--- config.mk ---
export PLATFORM = asap7
export DESIGN_NAME = lsu
export DESIGN_NICKNAME = d
export VERILOG_FILES = /design/src/rtl/lsu_pkg.sv /design/src/rtl/lsu_align.sv /design/src/rtl/lsu.sv
export SDC_FILE = /design/constraint.sdc
export NUM_CORES = 1
export LEC_CHECK = 0
export ABC_AREA = 0
export BUFFER_PORTS_ARGS = -buffer_cell BUFx2_ASAP7_75t_R
export CORE_MARGIN = 1
export CORE_UTILIZATION = 55
export CORNER = TC
export CTS_BUF_LIST = BUFx8_ASAP7_75t_R BUFx16f_ASAP7_75t_R
export CTS_CLUSTER_DIAMETER = 25
export DETAILED_ROUTE_END_ITERATION = 7
export PLACE_DENSITY = 0.95
export SLEW_MARGIN = 25
export SYNTH_ARGS = -nofsm -noshare
export SYNTH_HDL_FRONTEND = slang
export SYNTH_SLANG_ARGS = --single-unit
--- constraint.sdc ---
# times in ps, capacitances in fF
create_clock -name clk -period 446 [get_ports clk]
set_clock_uncertainty 10 [all_clocks]
set_input_delay 66.9 -clock clk [delete_from_list [all_inputs] [get_ports clk]]
set_output_delay 66.9 -clock clk [all_outputs]
set_load 1 [all_outputs]
--- src/rtl/lsu_pkg.sv ---
// Shared funct3 encodings and FSM state type for the load/store unit.
package lsu_pkg;

    localparam logic [2:0] LB  = 3'b000;
    localparam logic [2:0] LH  = 3'b001;
    localparam logic [2:0] LW  = 3'b010;
    localparam logic [2:0] LBU = 3'b100;
    localparam logic [2:0] LHU = 3'b101;
    localparam logic [2:0] SB  = 3'b000;
    localparam logic [2:0] SH  = 3'b001;
    localparam logic [2:0] SW  = 3'b010;

    typedef enum logic [1:0] {
        IDLE = 2'd0,
        REQ  = 2'd1,
        WAIT = 2'd2,
        RESP = 2'd3
    } lsu_state_e;

endpackage

--- src/rtl/lsu_align.sv ---
// Byte-lane steering: store lane enables/replication, load extraction/extension,
// and access legality checks.
module lsu_align
    import lsu_pkg::*;
#(
    parameter int W = 32
) (
    input  logic [1:0]   addr_lo,
    input  logic [2:0]   funct3,
    input  logic         we,
    input  logic [W-1:0] wdata,
    input  logic [W-1:0] rdata,
    output logic [3:0]   be,
    output logic [W-1:0] wdata_rep,
    output logic [W-1:0] rdata_ext,
    output logic         misaligned,
    output logic         illegal
);

    logic [W-1:0]       shifted;
    logic signed [7:0]  byte_s;
    logic signed [15:0] half_s;

    always_comb begin
        be         = 4'b0000;
        wdata_rep  = wdata;
        misaligned = 1'b0;
        case (funct3[1:0])
            2'b00: begin
                be        = 4'b0001 << addr_lo;
                wdata_rep = {4{wdata[7:0]}};
            end
            2'b01: begin
                be         = 4'b0011 << addr_lo;
                wdata_rep  = {2{wdata[15:0]}};
                misaligned = addr_lo[0];
            end
            default: begin
                be         = 4'b1111;
                wdata_rep  = wdata;
                misaligned = |addr_lo;
            end
        endcase
    end

    // Stores only exist for B/H/W; loads add BU/HU.
    assign illegal = (funct3 == 3'b011) || (funct3[2:1] == 2'b11) || (funct3[2] && we);

    assign shifted = rdata >> {addr_lo, 3'b000};
    assign byte_s  = shifted[7:0];
    assign half_s  = shifted[15:0];

    always_comb begin
        rdata_ext = '0;
        case (funct3)
            LB:      rdata_ext = {{(W-8){byte_s[7]}}, byte_s};
            LH:      rdata_ext = {{(W-16){half_s[15]}}, half_s};
            LW:      rdata_ext = shifted;
            LBU:     rdata_ext = {{(W-8){1'b0}}, shifted[7:0]};
            LHU:     rdata_ext = {{(W-16){1'b0}}, shifted[15:0]};
            default: rdata_ext = '0;
        endcase
    end

endmodule

--- src/rtl/lsu.sv ---
// Single-outstanding load/store unit bridging the pipeline to a gnt/rvalid
// memory port.
module lsu
    import lsu_pkg::*;
#(
    parameter int W = 32
) (
    input  logic         clk,
    input  logic         rst_n,
    input  logic         lsu_valid,
    output logic         lsu_ready,
    input  logic [W-1:0] lsu_addr,
    input  logic [W-1:0] lsu_wdata,
    input  logic         lsu_we,
    input  logic [2:0]   lsu_funct3,
    output logic [W-1:0] lsu_rdata,
    output logic         lsu_done,
    output logic         lsu_err,
    output logic         mem_req,
    output logic         mem_we,
    output logic [W-1:0] mem_addr,
    output logic [3:0]   mem_be,
    output logic [W-1:0] mem_wdata,
    input  logic         mem_gnt,
    input  logic         mem_rvalid,
    input  logic [W-1:0] mem_rdata
);

    lsu_state_e   state, state_nxt;
    logic [W-1:0] addr_q, wdata_q, rdata_q;
    logic [2:0]   funct3_q;
    logic         we_q, err_q;

    logic         in_idle, accept, acc_err;
    logic [1:0]   addr_sel;
    logic [2:0]   funct3_sel;
    logic         we_sel;
    logic [3:0]   be;
    logic [W-1:0] wdata_rep, rdata_ext;
    logic         misaligned, illegal;

    assign in_idle = (state == IDLE);
    assign accept  = in_idle && lsu_valid;

    // Legality must be judged on the live request in IDLE, on the held copy afterwards.
    assign addr_sel   = in_idle ? lsu_addr[1:0] : addr_q[1:0];
    assign funct3_sel = in_idle ? lsu_funct3    : funct3_q;
    assign we_sel     = in_idle ? lsu_we        : we_q;
    assign acc_err    = misaligned || illegal;

    lsu_align #(.W(W)) u_align (
        .addr_lo    (addr_sel),
        .funct3     (funct3_sel),
        .we         (we_sel),
        .wdata      (wdata_q),
        .rdata      (mem_rdata),
        .be         (be),
        .wdata_rep  (wdata_rep),
        .rdata_ext  (rdata_ext),
        .misaligned (misaligned),
        .illegal    (illegal)
    );

    always_ff @(posedge clk or negedge rst_n) begin
        if (!rst_n) begin
            state <= IDLE;
        end else begin
            state <= state_nxt;
        end
    end

    always_comb begin
        state_nxt = state;
        case (state)
            IDLE:    if (lsu_valid) state_nxt = acc_err ? RESP : REQ;
            REQ:     if (mem_gnt) state_nxt = we_q ? RESP : WAIT;
            WAIT:    if (mem_rvalid) state_nxt = RESP;
            RESP:    state_nxt = IDLE;
            default: state_nxt = IDLE;
        endcase
    end

    // Request payload; visibility is gated by the state, so no reset is needed here.
    always_ff @(posedge clk) begin
        if (accept) begin
            addr_q   <= lsu_addr;
            wdata_q  <= lsu_wdata;
            we_q     <= lsu_we;
            funct3_q <= lsu_funct3;
            err_q    <= acc_err;
            rdata_q  <= '0;
        end else if (state == WAIT && mem_rvalid) begin
            rdata_q <= rdata_ext;
        end
    end

    always_comb begin
        lsu_ready = 1'b0;
        lsu_done  = 1'b0;
        lsu_err   = 1'b0;
        lsu_rdata = '0;
        mem_req   = 1'b0;
        mem_we    = 1'b0;
        mem_be    = 4'b0000;
        mem_wdata = '0;
        mem_addr  = '0;
        case (state)
            IDLE: lsu_ready = 1'b1;
            REQ: begin
                mem_req   = 1'b1;
                mem_we    = we_q;
                mem_be    = be;
                mem_wdata = wdata_rep;
                mem_addr  = {addr_q[W-1:2], 2'b00};
            end
            RESP: begin
                lsu_done  = 1'b1;
                lsu_err   = err_q;
                lsu_rdata = rdata_q;
            end
            default: ;
        endcase
    end

endmodule

# Yosys cells after proc, flatten, opt, wreduce, memory -nomap -nowiden
# Index checks and enable logic that the tools add are counted.
dict set report word_totals {
  regBits 103
  latch_bits 0
  ramBits 0
  romBits 0
  inputBits 105
  output_inout_bits 105
  elab_cells 56
  n_memories 0
}
dict set report classes {
  n_addsub 0
  n_mul 0
  div_mod_pow 0
  order_cmp 0
  n_eq_ne 13
  shift 3
  n_mux 22
  n_bitwise 0
  reduce_logical 11
}
# op count
set ops {}
lappend ops {{$pmux W32 S5} 1}
lappend ops {{$mux W32} 3}
lappend ops {{$pmux W32 S2} 1}
lappend ops {{$shr A32 B5 Y32} 1}
lappend ops {{$mux W2} 5}
lappend ops {{$pmux W2 S4} 1}
lappend ops {{$pmux W4 S2} 1}
lappend ops {{$mux W1} 7}
lappend ops {{$eq A2 B2 Y1 const B} 3}
lappend ops {{$eq A3 B2 Y1 const B} 2}
lappend ops {{$eq A3 B3 Y1 const B} 2}
lappend ops {{$ne A2 B2 Y1 const B} 3}
lappend ops {{$eq A2 B1 Y1 const B} 2}
lappend ops {{$logic_not A2 Y1} 2}
lappend ops {{$mux W4} 1}
lappend ops {{$shl A1 B2 Y4 const A} 1}
lappend ops {{$shl A2 B2 Y4 const A} 1}
lappend ops {{$eq A3 B1 Y1 const B} 1}
lappend ops {{$logic_and A1 B1 Y1} 3}
lappend ops {{$logic_not A3 Y1} 1}
lappend ops {{$logic_or A1 B1 Y1} 3}
lappend ops {{$mux W3} 1}
lappend ops {{$reduce_and A3 Y1} 1}
lappend ops {{$pmux W1 S2} 1}
lappend ops {{$reduce_or A2 Y1} 1}

# Logic depth before layout (Yosys ltp)
# Gate-level depths: netlist of run 1.
dict set report logic_depth {
  word_depth 9
  mapped_depth 8
  ltp_nobuf 6
}

# Cells and area by module
# From an unflattened synthesis of run 1, not the netlist that was laid out.
dict set report unflattened {
  cells_unflattened 776
  hier_area_um2 90.921
}
# mod n_inst cells_per_inst area_per_inst_um2
set modules_own_cells {}
lappend modules_own_cells {lsu 1 550 68.264}
lappend modules_own_cells {lsu_align 1 226 22.657}

# Least setup slack after synthesis of run 1
# OpenSTA, ideal clock, no wires.
dict set report synth_path {
  path_type {register to output}
  startpoint {register state[0]}
  endpoint {output port mem_wdata[14]}
  arrival_ps 265.9
  setup_slack_ps 103.2
  stages_incl_launch_ff 9
  cell_sequence {DFFASRHQNx1 > BUFx12f > BUFx12f > AO21x2 > OA21x2 > NAND2x2 > BUFx3 > NAND2x1 > OA211x2}
}
dict set report synth_between {
  elab_chain_cells 5
}
# element line_no
set synth_rtl {}
lappend synth_rtl {{start: declaration} lsu.sv:29} ;# lsu_state_e state, state_nxt;
lappend synth_rtl {{start signal: assignment} lsu.sv:68} ;# state <= state_nxt;
lappend synth_rtl {{$logic_not A2 Y1} lsu.sv:42} ;# assign in_idle = (state == IDLE);
lappend synth_rtl {{$mux W3} lsu.sv:47} ;# assign funct3_sel = in_idle ? lsu_funct3 : funct3_q;
lappend synth_rtl {{$eq A2 B1 Y1 or $logic_not A2 Y1 (tied branches)} lsu_align.sv:28} ;# case (funct3[1:0])
lappend synth_rtl {{$pmux W32 S2} lsu_align.sv:28}
lappend synth_rtl {{$mux W32 (*)} lsu.sv:107} ;# case (state)
lappend synth_rtl {{end: declaration} lsu.sv:23} ;# output logic [W-1:0] mem_wdata,
# Mark *: on every way between the ends. The rest lies on a longest branch, timed or not.

# Worst setup path after layout of run 1
dict set report layout_path {
  startpoint {register state[0]}
  endpoint {output port mem_wdata[13]}
}
# The elaborated chain is that of the path after synthesis.

==> results.yml, run 1 <==
cts:
  cts_tree: "built"
  clkSinkCount: 103
  cts_root_buf: "BUFx8"
  htreeDepth: 3
  clk_latency_ps: 57
  cts.path.max_buffers: 2
  cts_buffers: 9
  cts.reportedPaths.clkPinSlew_ps: 22
placed_design:
  portBuffers: 207
  dpl.hpwl_mm: 1.56
  place_area_um2: 98.6
  place_congestion: 0.626
  placed_cells: 930
  dpl_worst_slack_ps: 76.2
logic_synthesis:
  yosysSeqAreaShare: 0.357
  syn_inst: 675
  synth_area_leaders: "DFFHQNx1 35%, NOR2x1 13%, AO21x1 10%, OA21x2 4.7%, OA211x2 4.5%"
  synth_top_area_frac: 0.348
  syn_area_per_cell_um2: 0.125
  synth_simple_gate_area_frac: 0.252
  yosys_warnings: 1
  synth_cell_types: 37
  synthAdderAreaFrac: 0
  synth_comb_area_leader: "compound AO/OA/AOI/OAI gates"
  syn-cell-area_um2: 84.6
  yosysTopAreaCell: "DFFHQNx1"
  yosys_register_bits: 103
  synth_xor_area_frac: 0
  synth-compound-area-share: 0.309
critical_path:
  critPathKind: "flop to output pin"
  path_cells: "NAND2x2 -> OA21x2 -> NAND2x2 -> NAND2x1 -> OA211x2 -> BUFx2"
  cp.required_ps: 369
  max_stage_delay_ps: 85
  worstPathMaxFanout: 17
  cp.arrival_ps: 359
  crit_top_cell: "NAND2x2"
  cpMaxStageDelayCell: "DFFASRHQNx1"
  start_kind: "flop"
  worstSetupEndpointType: "output pin"
routing:
  drtAntennaViolNets: 0
  drc: 0
  drtIter0Drc: 214
  drtPass1Iterations: 4
  wl_mm: 2.04
  via_count: 6887
  wire_per_inst_um: 2.15
  vias_per_cell: 7.26
global_route:
  grt_use_total: 0.117
  gr-usage-m2: 0.240
  overflow: 0
  grt.m3_usage: 0.220
  grt_pass1_vias: 6334
  grt_pass1_wl_mm: 3.12
  grt_max_degree: 88
  top_usage_layer: "M2"
  use_m4: 0.0661
sta:
  post-route-min-period_ps: 436
  tns_ps: 0
  max_slew.worst_pin.slew_ps: 180
  fmax_ghz: 2.29
  setup_violations: 0
  drv_slew: 0
  rsz0062_at_grt: "no"
  timing.slew.headroom: 0.438
  hold_violations: 0
  min_period_over_period: 0.978
  final.setup.worst_slack_ps: 9.83
  whs_ps: 2.82
run_status:
  run_status: "complete, no violations"
min_path:
  hold_class: "input port to asynchronous set/reset pin"
floorplan:
  io_pins: 210
  initial_utilization: 0.563
  coreArea_um2: 150
  rows: 45
  die_h_um: 14.4
  die_area_um2: 208
  die_w_um: 14.4
pwr:
  p_per_area_nw_per_um2: 17800
  total_power_mw: 1.82
  peakVddDrop_mv: 4.77
  leakagePower_nw: 87.1
cells_and_area:
  layout.nets: 958
  antennaDiodeCount: 0
  final_common_cell: "BUFx2"
  fin_cells: 948
  num-fill-cells: 754
  area_growth_pct: 20.9
  drive_gt1_frac: 0.442
  mostFrequentLayoutCells: "208 x BUFx2, 123 x NOR2x1, 101 x DFFHQNx1"
  final_area_um2: 102
  final_util: 0.681
run:
  maxCapViolCount: 0
## logic make-up (layout without fill, tap and decap cells)
kind of cell | count (synthesis) | in the layout
AO/OA/AOI/OAI | 238 | 238
flip-flops | 103 | 103
AND/OR/NAND/NOR | 238 | 238
other | 2 | 4
buffers and inverters | 94 | 275
## state kept, by name, summed over array words and instances, names as in the netlist
| signal | cells |
|---|---|
| state | 2 |
| funct3_q | 3 |
| wdata_q | 32 |
| addr_q | 32 |
| rdata_q | 32 |
| err_q | 1 |
| we_q | 1 |
## path summary, 6_finish.rpt
path / startpoint / slack (ps) / to / cells past startpoint
max: state[0] / 10 / mem_wdata[13] / 6
min: rst_n / 3 / state[1] / 2
max reg2reg: state[0] / 76 / rdata_q[17] / 6
min reg2reg: rdata_q[4] / 58 / rdata_q[4] / 2
max in group asynchronous: rst_n / 408 / state[0] / 2
min in group clk: lsu_addr[13] / 18 / addr_q[13] / 2
## cell type report
cell class / count / area, µm² / area share
flip-flops and latches: 103 / 30.2 / 0.295
clock inverters: 7 / 1.94 / 0.0190
repair buffers: 224 / 16.7 / 0.164
tie cells: 4 / 0.175 / 0.00171
well taps: 90 / 2.62 / 0.0257
clock buffers: 9 / 1.57 / 0.0154
multi-input cells: 476 / 47.5 / 0.464
inverters: 35 / 1.56 / 0.0153
## what timing repair did
item,CTS,global route
setup endpoints to repair,0,8
hold buffers,1,0
gates resized for setup,0,0
setup buffers,0,1
endpoints found under the hold margin,2,0
## cells in the mapped netlist
library cell  number
BUFx2             42
OA21x2            39
AO221x1           16
AND2x2            17
AO32x1            16
TIELOx1            1
NAND2x1           29
INVx1             33
AOI21x1           11
AND3x2             1
NOR2x2             1
AOI211x1           8
OR3x2              1
AO221x2            6
AND4x1             1
OA211x2           33
OA31x2             3
BUFx3              8
DFFHQNx1         101
AND3x1            30
NAND3x1            1
DFFASRHQNx1        2
TIEHIx1            1
AO21x1            97
OA221x2            2
AND3x4             2
AO22x2             1
BUFx6f             7
OR2x2             26
INVx2              2
OA22x2             1
AO21x2             2
OAI21x1            3
NOR2x1           123
NAND2x2            2
BUFx12f            2
OR3x1              4
## report_power, final
part / switching, mW / leakage, nW / total [mW] / internal (mW)
logic: 0.494 / 60.2 / 0.982 / 0.488
clock network: 0.117 / 3.45 / 0.201 / 0.0837
registers: 0.119 / 23.5 / 0.641 / 0.522
total: 0.730 / 87.1 / 1.82 / 1.09
## per-layer routing
metal / routed length (µm) / vias up / part of all wire
M1: - / 2689 / -
M2: 658 / 3459 / 0.32
M3: 929 / 622 / 0.45
M4: 343 / 117 / 0.17
M5: 111 / 0 / 0.054
M6: 0 / 0 / 0
M7: 0 / - / 0
## worst max-delay path: cells and delay by family (launching register included)
family / cells / cell delay (ps)
and+or+nand+nor: 3 / 100
AOI/OAI and AO/OA: 2 / 90
DFF: 1 / 85
buffers and inverters: 1 / 22
Power figures use the tool's default switching activity.
==> run 2, diff against run 1 <==
SYNTH_HIERARCHICAL = 1   (was unset)
SYNTH_MINIMUM_KEEP_SIZE = 0   (was unset)
==> results.yml, run 2 <==
sta:
  drv_slew: 0
  min_period_over_period: 0.966
  hold_violations: 0
  setup_violations: 0
  fmax_ghz: 2.32
  timing.slew.headroom: 0.511
  max_slew.worst_pin.slew_ps: 156
  rsz0062_at_grt: "no"
  whs_ps: 2.44
  post-route-min-period_ps: 431
  final.setup.worst_slack_ps: 15.0
run_status:
  run_status: "complete, no violations"
routing:
  drtAntennaViolNets: 0
  drc: 0
  wl_mm: 2.14
  vias_per_cell: 7.10
  wire_per_inst_um: 2.07
  drtIter0Drc: 243
  via_count: 7338
  drtPass1Iterations: 5
cts:
  cts_root_buf: "BUFx8"
  clkSinkCount: 103
  htreeDepth: 3
  cts_tree: "built"
  cts.path.max_buffers: 2
  cts_buffers: 9
  clk_latency_ps: 57
  cts.reportedPaths.clkPinSlew_ps: 22
critical_path:
  cp.arrival_ps: 354
  path_cells: "AND2x4 -> NOR2x1 -> AO21x1 -> BUFx4f -> INVx3 -> AO21x1 -> AO21x1 -> AND3x1 -> BUFx2"
  r2r-start: "state[1]"
  r2r_slack_ps: 16
  worstSetupEndpointType: "output pin"
  r2r_end: "rdata_q[20]"
  start_kind: "flop"
  cp.required_ps: 369
  crit_top_cell: "AO21x1"
  cpMaxStageDelayCell: "DFFASRHQNx1"
  max_stage_delay_ps: 65
  worstPathMaxFanout: 18
  critPathBufInv: 3
  startpoint: "state[0]"
  crit_family: "buffers and inverters"
  critPathKind: "flop to output pin"
  rr_worst_depth: 9
min_path:
  hold_class: "input port to asynchronous set/reset pin"
logic_synthesis:
  yosysMostFrequentCell: "AO21x1"
  synth_cell_types: 37
  syn-cell-area_um2: 90.9
  syn_inst: 776
  synth_area_leaders: "DFFHQNx1 32%, AO21x1 13%, NOR2x1 10%, AND2x2 8.7%, OA211x2 5.9%"
  postSynth.asyncResetShare: 0.0194
  yosysSeqAreaShare: 0.332
  yosys_warnings: 33
  synth_ff_type: "DFFHQNx1"
  yosysTopAreaCell: "DFFHQNx1"
  ys_top_cells_by_count: "131 x AO21x1, 106 x NOR2x1, 101 x DFFHQNx1"
  yosys_register_bits: 103
  synth_top_area_frac: 0.324
  syn_area_per_cell_um2: 0.117
cells_and_area:
  num-fill-cells: 877
  layout.nets: 1040
  drive_gt1_frac: 0.450
  mostFrequentLayoutCells: "208 x BUFx2, 130 x AO21x1, 105 x NOR2x1"
  final_util: 0.651
  final_common_cell: "BUFx2"
  area_growth_pct: 16.4
  biggestRegsByFlops: "addr_q x32, rdata_q x32, wdata_q x32"
  antennaDiodeCount: 0
  final_area_um2: 106
global_route:
  overflow: 0
  grt_max_degree: 78
  grt_use_total: 0.114
  grt_pass1_wl_mm: 3.28
  grt_pass1_vias: 6737
run:
  maxCapViolCount: 0
placed_design:
  place_congestion: 0.582
  dpl.hpwl_mm: 1.56
  place_area_um2: 103
  dpl_worst_slack_ps: -9.67
  portBuffers: 207
pwr:
  p_per_area_nw_per_um2: 19400
  total_power_mw: 2.05
  leakagePower_nw: 93.5
  peakVddDrop_mv: 5.23
floorplan:
  initial_utilization: 0.560
  coreArea_um2: 162
  die_w_um: 14.9
  die_h_um: 14.9
  rows: 47
  die_area_um2: 221
  io_pins: 210
-- run 2: cell types whose count changed in the layout (fill, tap and decap cells not counted), moves of 18 or more --
cell,previous run,this run
NAND2x1,29,4
OA21x2,39,4
AO21x1,97,130
OR3x1,4,33
AND2x2,17,89
NOR2x1,123,105
INVx1,33,74
-- run 2: worst max path at each step --
stage                         end  slack (ps)  depth (start not counted)
CTS                  lsu_rdata[0]           2                          5
global route            mem_be[0]           2                          8
floorplan             rdata_q[16]          40                         12
global placement      rdata_q[21]          -6                          9
detailed placement    rdata_q[16]         -10                          9
finish              mem_wdata[26]          15                          9
-- run 2: timing repair --
action,in CTS,in global routing
hold endpoints to repair,2,0
setup endpoints to repair,57,38
cloned,1,0
pin swaps,2,1
gates resized for setup,7,5
hold buffers,1,0
setup buffers,1,0
-- run 2: metrics by stage --
stage	cells	TNS, ps
finish	1033	0
global route	1033	0
detailed placement	1015	-103
CTS	1033	0
global placement	1015	-54.1
floorplan	778	0
-- run 2: cell type report --
cell class,instances,area (µm²),share of cell area
Clock buffer,9,1.57,0.0149
Tap cell,94,2.74,0.0259
Timing Repair Buffer,224,17.2,0.162
Clock inverter,6,0.481,0.00455
Inverter,76,3.41,0.0322
Multi-Input combinational cell,517,50.0,0.473
Sequential cell,103,30.2,0.286
Tie cell,4,0.175,0.00165
-- run 2: worst reg2reg max path, stage delays in order, from the launching register on --
cell and delay (ps):
DFFASRHQNx1 66, AND2x4 34, NOR2x1 17, AO21x1 54, INVx4 40, AO21x1 43
AND5x2 50, AO221x2 45, OR3x1 28, OA211x2 35
-- run 2: cell families (layout without fill, tap and decap cells) --
group / count (synthesis) / in the layout / synth area share
AO/OA/AOI/OAI: 219 / 220 / 0.253
buffers and inverters: 155 / 315 / 0.120
flip-flops: 103 / 103 / 0.332
other: 2 / 4 / 0.000962
AND/OR/NAND/NOR: 297 / 297 / 0.293
-- run 2: power breakdown --
group / switching (mW) / leakage (nW) / internal [mW] / total (mW)
clock network: 0.0986 / 2.69 / 0.0752 / 0.174
registers: 0.0848 / 23.5 / 0.528 / 0.612
logic: 0.621 / 67.3 / 0.646 / 1.27
-- run 2: per-layer routing --
layer	GRT usage	vias to the layer above	routed length, µm
M2	0.225	3734	685
M5	0.0462	0	122
M6	0	0	0
M4	0.0479	128	271
M1	-	2891	-
M3	0.234	585	1060
M7	0	-	0
